### src/rtl/rx_frame_assembler.sv
// rx_frame_assembler
// Collects N_OPS operands of OP_BYTES bytes each (LSB first) followed by one
// command byte from the UART receiver, commits them atomically to the output
// registers and pulses trigger to start the TX-result path.
//
// Ports:
//   clk          system clock
//   reset        asynchronous, active-high reset
//   rx_valid     one-cycle pulse, rx_data holds a received byte
//   rx_data      received byte
//   ops          committed operands, op k at [k*OPW +: OPW]
//   cmd          committed command (rx_data[CMD_WIDTH-1:0] of the last byte)
//   trigger      one-cycle pulse requesting result transmission
//   show_result  high while the committed result is current
//   busy         high while a frame is partially received or being committed
//   byte_idx     bytes accepted in the current frame
//   timeout_err  one-cycle pulse, partial frame discarded on inter-byte timeout
//   overrun_err  one-cycle pulse, byte dropped during COMMIT/DELAY/TRIG
module rx_frame_assembler #(
    parameter int unsigned N_OPS          = 2,
    parameter int unsigned OP_BYTES       = 2,
    parameter int unsigned CMD_WIDTH      = 2,
    parameter int unsigned TIMEOUT_CYCLES = 100000
) (
    input  logic                                 clk,
    input  logic                                 reset,
    input  logic                                 rx_valid,
    input  logic [7:0]                           rx_data,
    output logic [N_OPS*8*OP_BYTES-1:0]          ops,
    output logic [CMD_WIDTH-1:0]                 cmd,
    output logic                                 trigger,
    output logic                                 show_result,
    output logic                                 busy,
    output logic [$clog2(N_OPS*OP_BYTES+1)-1:0]  byte_idx,
    output logic                                 timeout_err,
    output logic                                 overrun_err
);

    localparam int unsigned NB   = N_OPS * OP_BYTES;
    localparam int unsigned IDXW = $clog2(NB + 1);
    localparam int unsigned LAST = NB - 1;
    localparam int unsigned TW   = (TIMEOUT_CYCLES < 2) ? 1 : $clog2(TIMEOUT_CYCLES + 1);

    typedef enum logic [2:0] {
        S_IDLE    = 3'd0,
        S_COLLECT = 3'd1,
        S_CMD     = 3'd2,
        S_COMMIT  = 3'd3,
        S_DELAY   = 3'd4,
        S_TRIG    = 3'd5
    } state_t;

    state_t                 state;
    state_t                 state_next;
    logic [NB*8-1:0]        shadow;
    logic [NB*8-1:0]        shadow_next;
    logic [CMD_WIDTH-1:0]   shadow_cmd;
    logic [CMD_WIDTH-1:0]   shadow_cmd_next;
    logic [NB*8-1:0]        ops_next;
    logic [CMD_WIDTH-1:0]   cmd_next;
    logic [IDXW-1:0]        idx_next;
    logic                   show_next;
    logic                   trigger_next;
    logic                   busy_next;
    logic                   timeout_next;
    logic                   overrun_next;
    logic [TW-1:0]          tmo_cnt;
    logic [TW-1:0]          tmo_cnt_next;
    logic                   tmo_hit_c;

    // Expiry fires on the edge where the idle count reaches TIMEOUT_CYCLES.
    assign tmo_hit_c = (TIMEOUT_CYCLES != 0) && (tmo_cnt == TW'(TIMEOUT_CYCLES - 1));

    // State and output registers.
    always_ff @(posedge clk or posedge reset) begin
        if (reset) begin
            state       <= S_IDLE;
            shadow      <= '0;
            shadow_cmd  <= '0;
            ops         <= '0;
            cmd         <= '0;
            byte_idx    <= '0;
            show_result <= 1'b1;
            trigger     <= 1'b0;
            busy        <= 1'b0;
            timeout_err <= 1'b0;
            overrun_err <= 1'b0;
            tmo_cnt     <= '0;
        end else begin
            state       <= state_next;
            shadow      <= shadow_next;
            shadow_cmd  <= shadow_cmd_next;
            ops         <= ops_next;
            cmd         <= cmd_next;
            byte_idx    <= idx_next;
            show_result <= show_next;
            trigger     <= trigger_next;
            busy        <= busy_next;
            timeout_err <= timeout_next;
            overrun_err <= overrun_next;
            tmo_cnt     <= tmo_cnt_next;
        end
    end

    // Next-state and next-output logic.
    always_comb begin
        state_next      = state;
        shadow_next     = shadow;
        shadow_cmd_next = shadow_cmd;
        ops_next        = ops;
        cmd_next        = cmd;
        idx_next        = byte_idx;
        show_next       = show_result;
        trigger_next    = 1'b0;
        timeout_next    = 1'b0;
        overrun_next    = 1'b0;
        tmo_cnt_next    = tmo_cnt;

        case (state)
            S_IDLE: begin
                if (rx_valid) begin
                    shadow_next[7:0] = rx_data;
                    idx_next         = IDXW'(1);
                    show_next        = 1'b0;
                    tmo_cnt_next     = '0;
                    // A single-byte operand field goes straight to the command byte.
                    state_next       = (NB == 1) ? S_CMD : S_COLLECT;
                end
            end

            S_COLLECT: begin
                if (rx_valid) begin
                    for (int unsigned i = 0; i < NB; i++) begin
                        if (byte_idx == IDXW'(i)) begin
                            shadow_next[i*8 +: 8] = rx_data;
                        end
                    end
                    idx_next     = byte_idx + IDXW'(1);
                    tmo_cnt_next = '0;
                    if (byte_idx == IDXW'(LAST)) begin
                        state_next = S_CMD;
                    end
                end else if (tmo_hit_c) begin
                    shadow_next     = '0;
                    shadow_cmd_next = '0;
                    idx_next        = '0;
                    show_next       = 1'b1;
                    timeout_next    = 1'b1;
                    tmo_cnt_next    = '0;
                    state_next      = S_IDLE;
                end else if (TIMEOUT_CYCLES != 0) begin
                    tmo_cnt_next = tmo_cnt + TW'(1);
                end
            end

            S_CMD: begin
                if (rx_valid) begin
                    shadow_cmd_next = rx_data[CMD_WIDTH-1:0];
                    tmo_cnt_next    = '0;
                    state_next      = S_COMMIT;
                end else if (tmo_hit_c) begin
                    shadow_next     = '0;
                    shadow_cmd_next = '0;
                    idx_next        = '0;
                    show_next       = 1'b1;
                    timeout_next    = 1'b1;
                    tmo_cnt_next    = '0;
                    state_next      = S_IDLE;
                end else if (TIMEOUT_CYCLES != 0) begin
                    tmo_cnt_next = tmo_cnt + TW'(1);
                end
            end

            // All committed fields update on the same edge.
            S_COMMIT: begin
                ops_next     = shadow;
                cmd_next     = shadow_cmd;
                show_next    = 1'b1;
                idx_next     = '0;
                overrun_next = rx_valid;
                state_next   = S_DELAY;
            end

            S_DELAY: begin
                overrun_next = rx_valid;
                state_next   = S_TRIG;
            end

            S_TRIG: begin
                trigger_next = 1'b1;
                overrun_next = rx_valid;
                state_next   = S_IDLE;
            end

            default: begin
                state_next = S_IDLE;
            end
        endcase

        busy_next = (state_next != S_IDLE);
    end

endmodule
### config.mk
export PLATFORM = asap7
export DESIGN_NAME = rx_frame_assembler
export DESIGN_NICKNAME = d
export VERILOG_FILES = /design/src/rtl/rx_frame_assembler.sv
export SDC_FILE = /design/constraint.sdc
export NUM_CORES = 1
export LEC_CHECK = 0
export ABC_AREA = 1
export BUFFER_PORTS_ARGS = -buffer_cell BUFx4_ASAP7_75t_R
export CAP_MARGIN = 20
export CORE_ASPECT_RATIO = 1.75
export CORE_MARGIN = 1
export CORE_UTILIZATION = 44
export CORNER = TC
export DETAILED_ROUTE_END_ITERATION = 16
export GPL_ROUTABILITY_DRIVEN = 0
export HOLD_SLACK_MARGIN = 6.0
export SLEW_MARGIN = 30
export SYNTH_ARGS = -nofsm -noshare
export SYNTH_HDL_FRONTEND = slang
export SYNTH_SLANG_ARGS = --single-unit
### constraint.sdc
# times in ps, capacitances in fF
create_clock -name clk -period 500 [get_ports clk]
set_input_delay 75 -clock clk [delete_from_list [all_inputs] [get_ports clk]]
set_output_delay 75 -clock clk [all_outputs]
set_load 1 [all_outputs]
==> run_results.csv, run 1 <==
group,metric,value,unit
run_status,outcome,"complete, no violations",
pwr,power.density,10200,nW/um^2
route,m3_length,813,um
route,num_vias,4976,
cts,clock-sinks,96,
cells_and_area,layout-area-overhead-vs-synth,16.1,%
die,num_rows,65,
yosys,yosys.area_share.simple,0.251,
route,routed_wl,1410,um
cts,post-cts-setup-buffer-count,0,
timing,slew_violations,0,
yosys,synthAdderAreaFrac,0,
timing,worst_slew_pin_slew,184,ps
timing,finalCritPeriodShare,0.738,
route,antenna_left,0,
die,ios,53,
timing,setup_viol,0,
cts,clkLatencyLatePin,66,ps
worst_setup_path,worstPathCellList,"INVx2 -> AND3x1 -> INVx1 -> NAND2x1 -> BUFx3 -> AND2x2 -> AOI21x1 -> OAI21x1",
route,initialDrtViolationCount,75,
cts,cts_root_buf,"BUFx4",
yosys,yosysWarnings,1,
route,drc,0,
worst_setup_path,crit_family,"simple AND/OR/NAND/NOR gates",
worst_setup_path,cp_max_fo,22,
cts,post_cts_resized,0,
yosys,syn-cell-area,79.5,um^2
worst_setup_path,cp_num_buf_inv,3,
worst_setup_path,cp-end-kind,"flop",
timing,hold_violations,0,
worst_hold_path,hp-class,"in -> reg",
grt,grt.total_usage,0.0746,
cells_and_area,final_nets,731,
pwr,power,0.000944,W
place,placed_area,90.3,um^2
route,wl_m2,490,um
worst_setup_path,crit_arrival,413,ps
timing,finalSetupTns,0,ps
route,firstDrtPassIters,4,
grt,grt_pass1_wl,2320,um
cts,cts_hold_buf,0,
pwr,power.leakage,62.2,nW
timing,rsz0062_at_grt,"false",
cells_and_area,design_area,92.2,um^2
die,start_util,0.448,
worst_setup_path,cpPeakStageDelay,90,ps
grt,grt_start_max_net_pins,54,
cts,cts_tree,"done",
route,routed_via_density,5.82,
cts,numCtsBuffers,9,
yosys,yosys_register_bits,96,
worst_setup_path,cp-start-kind,"flop",
timing,fmax,2.71,GHz
route,wl_m4,54,um
cts,path_clk_slew,29,ps
die,core_area,177,um^2
place,port_buffers,52,
yosys,yosysSeqAreaShare,0.458,
timing,fin_hold_ws,37.2,ps
yosys,synth_comb_area_leader,"simple AND/OR/NAND/NOR gates",
worst_setup_path,critPathRequiredTime,544,ps
grt,grt_pass1_vias,4794,
yosys,synthCells,584,
grt,grt.overflow.total,0,
pwr,ir_worst_vdd,3.25,mV
cells_and_area,layout_commonest_cell,"INVx1",
die,die_w,12.2,um
timing,min_period,369,ps
cts,cts_buffer_depth,2,
run,cap_violations,0,
worst_setup_path,slowest_stage,"DFFASRHQNx1",
cells_and_area,mostFrequentLayoutCells,"INVx1 (106), DFFASRHQNx1 (96), TIEHIx1 (96)",
die,die_h,19.8,um
cells_and_area,antenna_cells,0,
yosys,ys_async_sr_fraction,1.00,
yosys,netlist-cell-type-count,30,
cts,htree_levels,3,
die,die-area,240,um^2
cells_and_area,final_layout_size_suffix_gt1_frac,0.178,
yosys,synth-compound-area-share,0.183,
yosys,synthFlopType,"DFFASRHQNx1",
place,hpwl,1090,um
worst_setup_path,path_class,"reg -> reg",
route,wl_per_cell,1.65,um
yosys,synth_xor_area_frac,0.00807,
timing,slew_headroom,0.424,
yosys,avgSynthCellArea,0.136,um^2
worst_setup_path,r2r_setup_slack,131,ps
timing,skew,5.14,ps
[metal layers]
| metal | vias to the layer above | GRT usage | part of all wire |
|---|---|---|---|
| M7 | - | 0 | 0 |
| M6 | 0 | 0 | 0 |
| M1 | 1976 | - | - |
| M5 | 0 | 0.0263 | 0.037 |
| M2 | 2793 | 0.148 | 0.35 |
| M4 | 48 | 0.0137 | 0.038 |
| M3 | 159 | 0.172 | 0.58 |
[synthesized netlist by cell type (4+ instances only)]
cell	number	share of area
DFFASRHQNx1	96	0.46
OR3x1	6	0.0066
OAI21x1	53	0.078
AND3x1	15	0.017
NAND3x1	8	0.016
AOI21x1	33	0.048
AND4x1	5	0.0064
BUFx2	15	0.014
NOR2x2	4	0.0073
NAND2x1	55	0.061
AND2x2	32	0.035
AO21x1	38	0.042
OA21x2	7	0.0090
NOR2x1	75	0.083
NOR3x1	6	0.012
BUFx6f	5	0.0092
INVx1	107	0.059
[sequential cells by signal (all words and copies together), names as in the netlist]
name         count
tmo_cnt         17
overrun_err      1
byte_idx         3
shadow          32
busy             1
timeout_err      1
cmd              2
ops             32
show_result      1
state            3
shadow_cmd       2
trigger          1
[area by class of cell]
class | instances | area, um^2
inverter | 112 | 5.03
fill | 946 | 85.0
tie | 96 | 4.20
tap | 130 | 3.79
timing repair buffer | 56 | 5.77
multi-input combinational | 349 | 35.2
clock inverter | 1 | 0.0729
clock buffer | 15 | 1.82
sequential | 96 | 36.4
[power by group]
group	leakage, nW	internal, W	switching (W)
Combinational	45.0	0.000197	0.000267
Sequential	14.9	0.000293	0.0000458
Clock	2.38	0.0000672	0.0000731
[final timing paths]
path                                          from                   endpoint  depth (start not counted)
setup / recovery                state[1]$_DFF_PP0_     shadow[17]$_DFFE_PP0P_                          8
hold / removal                          rx_data[1]  shadow_cmd[1]$_DFFE_PP0P_                          3
setup reg to reg                state[1]$_DFF_PP0_     shadow[17]$_DFFE_PP0P_                          8
hold reg to reg            show_result$_DFFE_PP1P_    show_result$_DFFE_PP1P_                          1
max in group asynchronous                    reset         ops[4]$_DFFE_PP0P_                          3
min in group asynchronous                    reset        ops[30]$_DFFE_PP0P_                          2
[worst min-delay path, cell delays in order]
cell     delay [ps]
BUFx4            23
NAND2x1          14
OAI21x1           8
[stage by stage]
| step | util | instances | worst slack (ps) |
|---|---|---|---|
| 2_1_floorplan | - | 679 | 58.8 |
| 3_5_place_dp | 0.510 | 839 | 144 |
| 6_report | 0.520 | 855 | 131 |
| 5_1_grt | 0.520 | 855 | 120 |
| 4_1_cts | 0.520 | 855 | 136 |
| 3_3_place_gp | 0.510 | 839 | 150 |
[kinds of logic after synthesis]
group	Yosys count
AO/OA/AOI/OAI	134
buffers and inverters	138
AND/OR/NAND/NOR	211
flip-flops	96
XOR/XNOR	4
other	1
No activity file was read; power rests on OpenSTA's default activity.
==> run 2: changes to the inputs <==
Settings changed: ABC_AREA 1 to 0, PLACE_DENSITY set to 0.67.
Clock period 500 ps to 320 ps, I/O delays scaled along.
==> run 2 against run 1 <==
  * Synthesized cell count fell by 25%
  * Clock-buffer cell count fell by 5
  * Utilization up 3.1 points
  * Register-to-register slack worse by 130 ps
  * Non-clock buffer count is 23 higher
  * Wire length down 11%
  * Area after synthesis shrank 16%
  * Sequential share of layout area increased by 4.4 points
  * Critical path depth shrank 3
  * Combinational power is 42% higher
  * Flip-flop and latch count unchanged
  * Maximum frequency is 17% higher
==> run_results.csv, run 2 <==
group,metric,value,unit
run_status,outcome,"complete, no violations",
grt,grt.total_usage,0.0763,
place,port_buffers,52,
route,wl_m2,410,um
pwr,power.net_switching,0.000508,W
cells_and_area,final_layout_size_suffix_gt1_frac,0.308,
route,firstDrtPassIters,3,
timing,setup_viol,0,
cells_and_area,mostFrequentLayoutCells,"DFFASRHQNx1 (96), TIEHIx1 (96), INVx1 (90)",
cells_and_area,fillers,794,
pwr,p_seq_frac,0.412,
yosys,yosys-top-cells-count,"DFFASRHQNx1 (96), INVx1 (91), NAND2x1 (41)",
pwr,ir_worst_vdd,5.13,mV
yosys,synthTopCellsByArea,"DFFASRHQNx1 (54%), INVx1 (6.0%), OA21x2 (6.0%), NAND2x1 (5.4%), AO22x2 (3.5%)",
worst_setup_path,worstReg2RegStart,"tmo_cnt[4]$_DFFE_PP0P_",
pwr,power.leakage,55.7,nW
yosys,synth_xor_area_frac,0.0288,
yosys,synthFlopType,"DFFASRHQNx1",
yosys,synthAdderAreaFrac,0,
pwr,p_int,0.000947,W
route,drc,0,
cells_and_area,final_nets,616,
route,num_vias,4373,
worst_hold_path,holdPathEnd,"shadow[17]$_DFFE_PP0P_",
pwr,pwr-share-comb,0.452,
cts,cts_root_buf,"BUFx4",
grt,grt.overflow.total,0,
die,start_util,0.444,
route,initialDrtViolationCount,161,
cts,htree_levels,3,
cells_and_area,top_regs,"ops x32, shadow x32, tmo_cnt x17",
die,ios,53,
cts,clkLatencyLatePin,66,ps
cts,path_clk_slew,32,ps
worst_hold_path,holdPathStages,2,
worst_setup_path,cp_num_buf_inv,0,
cells_and_area,fin_util,0.551,
worst_setup_path,cpPeakStageDelay,71,ps
route,wl_m4,66,um
yosys,yosysSeqAreaShare,0.545,
worst_setup_path,cp-start-kind,"flop",
grt,top_usage_layer,"M3",
yosys,synth_most_common_cell,"DFFASRHQNx1",
timing,rsz0062_at_grt,"false",
timing,fmax,3.17,GHz
cts,numCtsBuffers,9,
route,routed_via_density,5.99,
yosys,syn-cell-area,66.8,um^2
timing,skew,4.81,ps
route,antenna_left,0,
route,routed_wl,1260,um
worst_setup_path,crit_arrival,377,ps
timing,worst_slew_pin_slew,88.9,ps
yosys,yosysTopAreaCellShare,0.545,
worst_hold_path,hp-start,"rx_data[1]",
yosys,avgSynthCellArea,0.152,um^2
cts,post_cts_resized,0,
timing,min_period,315,ps
worst_setup_path,slowest_stage,"DFFASRHQNx1",
worst_setup_path,crit_family,"simple AND/OR/NAND/NOR gates",
pwr,power.density,17500,nW/um^2
place,placed_area,80.4,um^2
worst_setup_path,reg2reg_depth,5,
run,cap_violations,0,
yosys,synth_comb_area_leader,"compound AO/OA/AOI/OAI gates",
grt,grtUsagem4,0.0187,
worst_setup_path,cp_common_cell,"OR5x1",
yosys,yosysTopAreaCell,"DFFASRHQNx1",
route,m3_length,740,um
grt,grt_pass1_wl,2030,um
cts,cts_buffer_depth,2,
yosys,yosysWarnings,1,
pwr,share_clk_of_total_power,0.135,
worst_setup_path,cp_max_fo,8,
timing,slew_violations,0,
yosys,synth-compound-area-share,0.192,
timing,slew_headroom,0.722,
worst_setup_path,critPathRequiredTime,382,ps
die,die_w,11.3,um
pwr,swShare,0.349,
cts,cts_tree,"done",
timing,finalSetupTns,0,ps
grt,grtUsagem3,0.181,
cells_and_area,design_area,83.0,um^2
die,die_h,18.3,um
die,num_rows,60,
worst_setup_path,path_class,"reg -> reg",
timing,hold_violations,0,
yosys,ys_async_sr_fraction,1.00,
worst_setup_path,r2r-end,"shadow[11]$_DFFE_PP0P_",
grt,grt_pass1_vias,4169,
grt,m2_usage,0.146,
cells_and_area,layout-area-overhead-vs-synth,24.2,%
worst_setup_path,r2r_setup_slack,5,ps
die,die-area,207,um^2
yosys,yosys.area_share.simple,0.152,
route,wl_per_cell,1.72,um
yosys,synthCells,439,
worst_setup_path,cp-end-kind,"flop",
cts,clock-sinks,96,
worst_hold_path,hp-class,"in -> reg",
cells_and_area,antenna_cells,0,
yosys,netlist-cell-type-count,30,
grt,grt_start_max_net_pins,49,
die,core_area,150,um^2
yosys,yosys_register_bits,96,
timing,finalCritPeriodShare,0.985,
place,hpwl,954,um
worst_setup_path,worstPathCellList,"OR5x1 -> OR5x1 -> OR2x2 -> AO221x1 -> AO22x2",
run 2: changes by cell type after synthesis, moves of 30 or more:
cell / change
NOR2x1: -66
OA21x2: +32
OAI21x1: -45
AOI21x1: -32
AO21x1: -30
run 2: cell families after synthesis:
logic type | Yosys count
compound gates | 107
xor+xnor | 12
buf+inv | 110
flops | 96
other cells | 1
simple gates | 113
run 2: cell type report:
class	instances	area [um^2]	share of cell area
clock buffers	10	0.991	0.0120
inverters	91	4.01	0.0483
repair buffers	79	8.14	0.0981
multi-input cells	232	24.9	0.300
flip-flops and latches	96	36.4	0.439
tie cells	96	4.20	0.0506
clock inverters	6	0.831	0.0100
well taps	120	3.50	0.0422
run 2: per-stage QoR:
stage                     cells  power (W)  setup slack [ps]  hold WS, ps
final                       730    0.00146              4.66         8.31
after global placement      705    0.00126              16.0         70.2
after floorplan             534    0.00106              1.22         54.4
after CTS                   724    0.00146              6.41         7.19
after detailed placement    705    0.00127              13.3         70.1
after global routing        730    0.00151             0.969         6.21
run 2: power groups by stage:
stage	registers (W)	logic, W	clock network (W)
2_1_floorplan	0.000598	0.000466	0
3_3_place_gp	0.000611	0.000650	0
3_5_place_dp	0.000613	0.000657	0
4_1_cts	0.000601	0.000662	0.000198
5_1_grt	0.000609	0.000695	0.000208
6_report	0.000600	0.000659	0.000197
run 2: routing by layer:
layer | vias to the layer above | part of all wire
M1 | 1676 | -
M2 | 2482 | 0.33
M3 | 164 | 0.59
M4 | 51 | 0.053
M5 | 0 | 0.029
M6 | 0 | 0
M7 | - | 0
run 2: what timing repair did:
action	4_1_cts	5_1_grt
setup buffers	0	1
hold buffers	3	5
endpoints found under the hold margin	26	7
endpoints found under the setup margin	0	2
run 2: how the worst max path moves through the flow:
stage	depth (start not counted)	slack (ps)	start	end
finish	5	5	tmo_cnt[4]$_DFFE_PP0P_	shadow[11]$_DFFE_PP0P_
global route	6	1	tmo_cnt[2]$_DFFE_PP0P_	tmo_cnt[12]$_DFFE_PP0P_
CTS	5	6	tmo_cnt[4]$_DFFE_PP0P_	shadow[10]$_DFFE_PP0P_
detailed placement	5	13	tmo_cnt[4]$_DFFE_PP0P_	shadow[15]$_DFFE_PP0P_
global placement	6	16	tmo_cnt[2]$_DFFE_PP0P_	tmo_cnt[7]$_DFFE_PP0P_
floorplan	7	1	tmo_cnt[0]$_DFFE_PP0P_	shadow[10]$_DFFE_PP0P_
==> run 3: changes to the inputs <==
Settings changed: GPL_TIMING_DRIVEN set to 0.
==> run 3 against run 2 <==
  * Critical path depth grew 1
  * Via count grew 0.78%
  * Cell count increased by 0.41%
  * Critical path type unchanged
  * Largest power group unchanged
  * Power up 0.75%
==> run_results.csv, run 3 (synthesized netlist as in run 2, its figures left out) <==
group,metric,value,unit
die,ios,53,
pwr,power.density,17600,nW/um^2
cells_and_area,fillers,813,
worst_setup_path,cp-end-kind,"flop",
cts,htree_levels,3,
worst_setup_path,critPathRequiredTime,382,ps
worst_hold_path,hp-class,"in -> reg",
worst_setup_path,reg2reg_depth,6,
timing,slew_headroom,0.730,
run,cap_violations,0,
cells_and_area,design_area,83.1,um^2
cells_and_area,antenna_cells,0,
route,num_vias,4407,
timing,slew_violations,0,
route,initialDrtViolationCount,82,
worst_setup_path,r2r_setup_slack,8,ps
grt,grt_pass1_wl,2080,um
route,firstDrtPassIters,4,
cts,cts_root_buf,"BUFx4",
route,antenna_left,0,
cts,cts_tree,"done",
route,wl_per_cell,1.73,um
worst_setup_path,startpoint,"tmo_cnt[0]$_DFFE_PP0P_",
timing,hold_violations,0,
grt,grt.total_usage,0.0790,
worst_setup_path,r2r-end,"tmo_cnt[12]$_DFFE_PP0P_",
cells_and_area,layout-area-overhead-vs-synth,24.5,%
cts,cts_buffer_depth,2,
cells_and_area,final_layout_size_suffix_gt1_frac,0.313,
grt,grt_start_max_net_pins,43,
cts,numCtsBuffers,9,
worst_hold_path,hp-start,"rx_data[1]",
die,die_w,11.3,um
pwr,power.leakage,55.7,nW
cells_and_area,mostFrequentLayoutCells,"DFFASRHQNx1 (96), TIEHIx1 (96), INVx1 (90)",
cts,path_clk_slew,29,ps
route,routed_via_density,6.01,
timing,worst_slew_pin_slew,86.4,ps
die,num_rows,60,
timing,fmax,3.20,GHz
worst_setup_path,cp-endpoint,"tmo_cnt[12]$_DFFE_PP0P_",
timing,finalCritPeriodShare,0.977,
worst_hold_path,holdPathStages,2,
worst_setup_path,crit_arrival,374,ps
worst_setup_path,path_class,"reg -> reg",
timing,fin_hold_ws,10.2,ps
route,routed_wl,1270,um
die,core_area,150,um^2
worst_setup_path,cp-start-kind,"flop",
grt,grt_pass1_vias,4289,
cts,clkLatencyLatePin,66,ps
place,placed_area,80.6,um^2
cts,clock-sinks,96,
die,die-area,207,um^2
run_status,outcome,"complete, no violations",
grt,grt.overflow.total,0,
worst_setup_path,worstReg2RegStart,"tmo_cnt[0]$_DFFE_PP0P_",
cells_and_area,top_regs,"ops x32, shadow x32, tmo_cnt x17",
die,start_util,0.444,
timing,min_period,312,ps
place,hpwl,978,um
timing,setup_viol,0,
worst_setup_path,cp_max_fo,10,
pwr,ir_worst_vdd,4.77,mV
cells_and_area,final_nets,619,
timing,skew,4.59,ps
die,die_h,18.3,um
route,drc,0,
place,port_buffers,52,
## run 3: cell types whose count changed in the layout (fill, tap and decap cells not counted), moves of 2 or more
cell,before,now
BUFx2,9,17
BUFx6f,4,0
INVx5,0,2
INVx3,2,0
## run 3: through the flow
step / total power [W] / setup WS [ps] / setup TNS, ps / instances / util
after floorplan: 0.00106 / 1.22 / 0 / 534 / -
after global placement: 0.00125 / -20.4 / -577 / 706 / 0.530
after detailed placement: 0.00126 / -22.4 / -677 / 708 / 0.535
after CTS: 0.00147 / 1.27 / 0 / 730 / 0.550
after global routing: 0.00152 / -0.0948 / -0.0948 / 733 / 0.553
final: 0.00147 / 7.51 / 0 / 733 / 0.553
## run 3: worst min path at each step
stage                                   endpoint
after floorplan           shadow[16]$_DFFE_PP0P_
after global placement       ops[14]$_DFFE_PP0P_
after detailed placement  tmo_cnt[2]$_DFFE_PP0P_
after CTS                 shadow[18]$_DFFE_PP0P_
after global routing      shadow[23]$_DFFE_PP0P_
final                      shadow[1]$_DFFE_PP0P_
## run 3: power by group
group	switching, W	leakage [nW]	internal [W]
combinational	0.000306	37.7	0.000365
sequential	0.0000722	15.9	0.000519
clock	0.000119	2.11	0.0000858
## run 3: repair_timing
action,in CTS,in global routing
hold buffers,1,2
setup buffers,7,1
hold endpoints to repair,18,2
gates resized for setup,1,4
gates cloned,0,0
pin swaps,3,1
setup endpoints to repair,63,40
## run 3: cell type report
| type | instances | area, um^2 | share of cell area |
|---|---|---|---|
| tie | 96 | 4.20 | 0.0505 |
| multi-input combinational | 232 | 25.0 | 0.301 |
| clock inverter | 3 | 0.292 | 0.00351 |
| clock buffer | 13 | 1.44 | 0.0174 |
| inverter | 91 | 4.02 | 0.0484 |
| buffer | 17 | 1.31 | 0.0158 |
| timing repair buffer | 65 | 6.98 | 0.0840 |
| sequential | 96 | 36.4 | 0.438 |
| tap | 120 | 3.50 | 0.0421 |
## run 3: worst max-delay path, stage by stage, from the launching register on
cell,delay [ps]
DFFASRHQNx1,66
OR5x1,57
OR5x1,58
OR3x1,34
AO21x2,35
BUFx3,31
AND2x2,25
## run 3: per-layer routing
layer | wire [um] | global-route usage | vias to the layer above
M1 | - | - | 1682
M2 | 400 | 0.149 | 2448
M3 | 748 | 0.187 | 224
M4 | 79 | 0.0225 | 53
M5 | 37 | 0.0219 | 0
M6 | 0 | 0 | 0
M7 | 0 | 0 | -
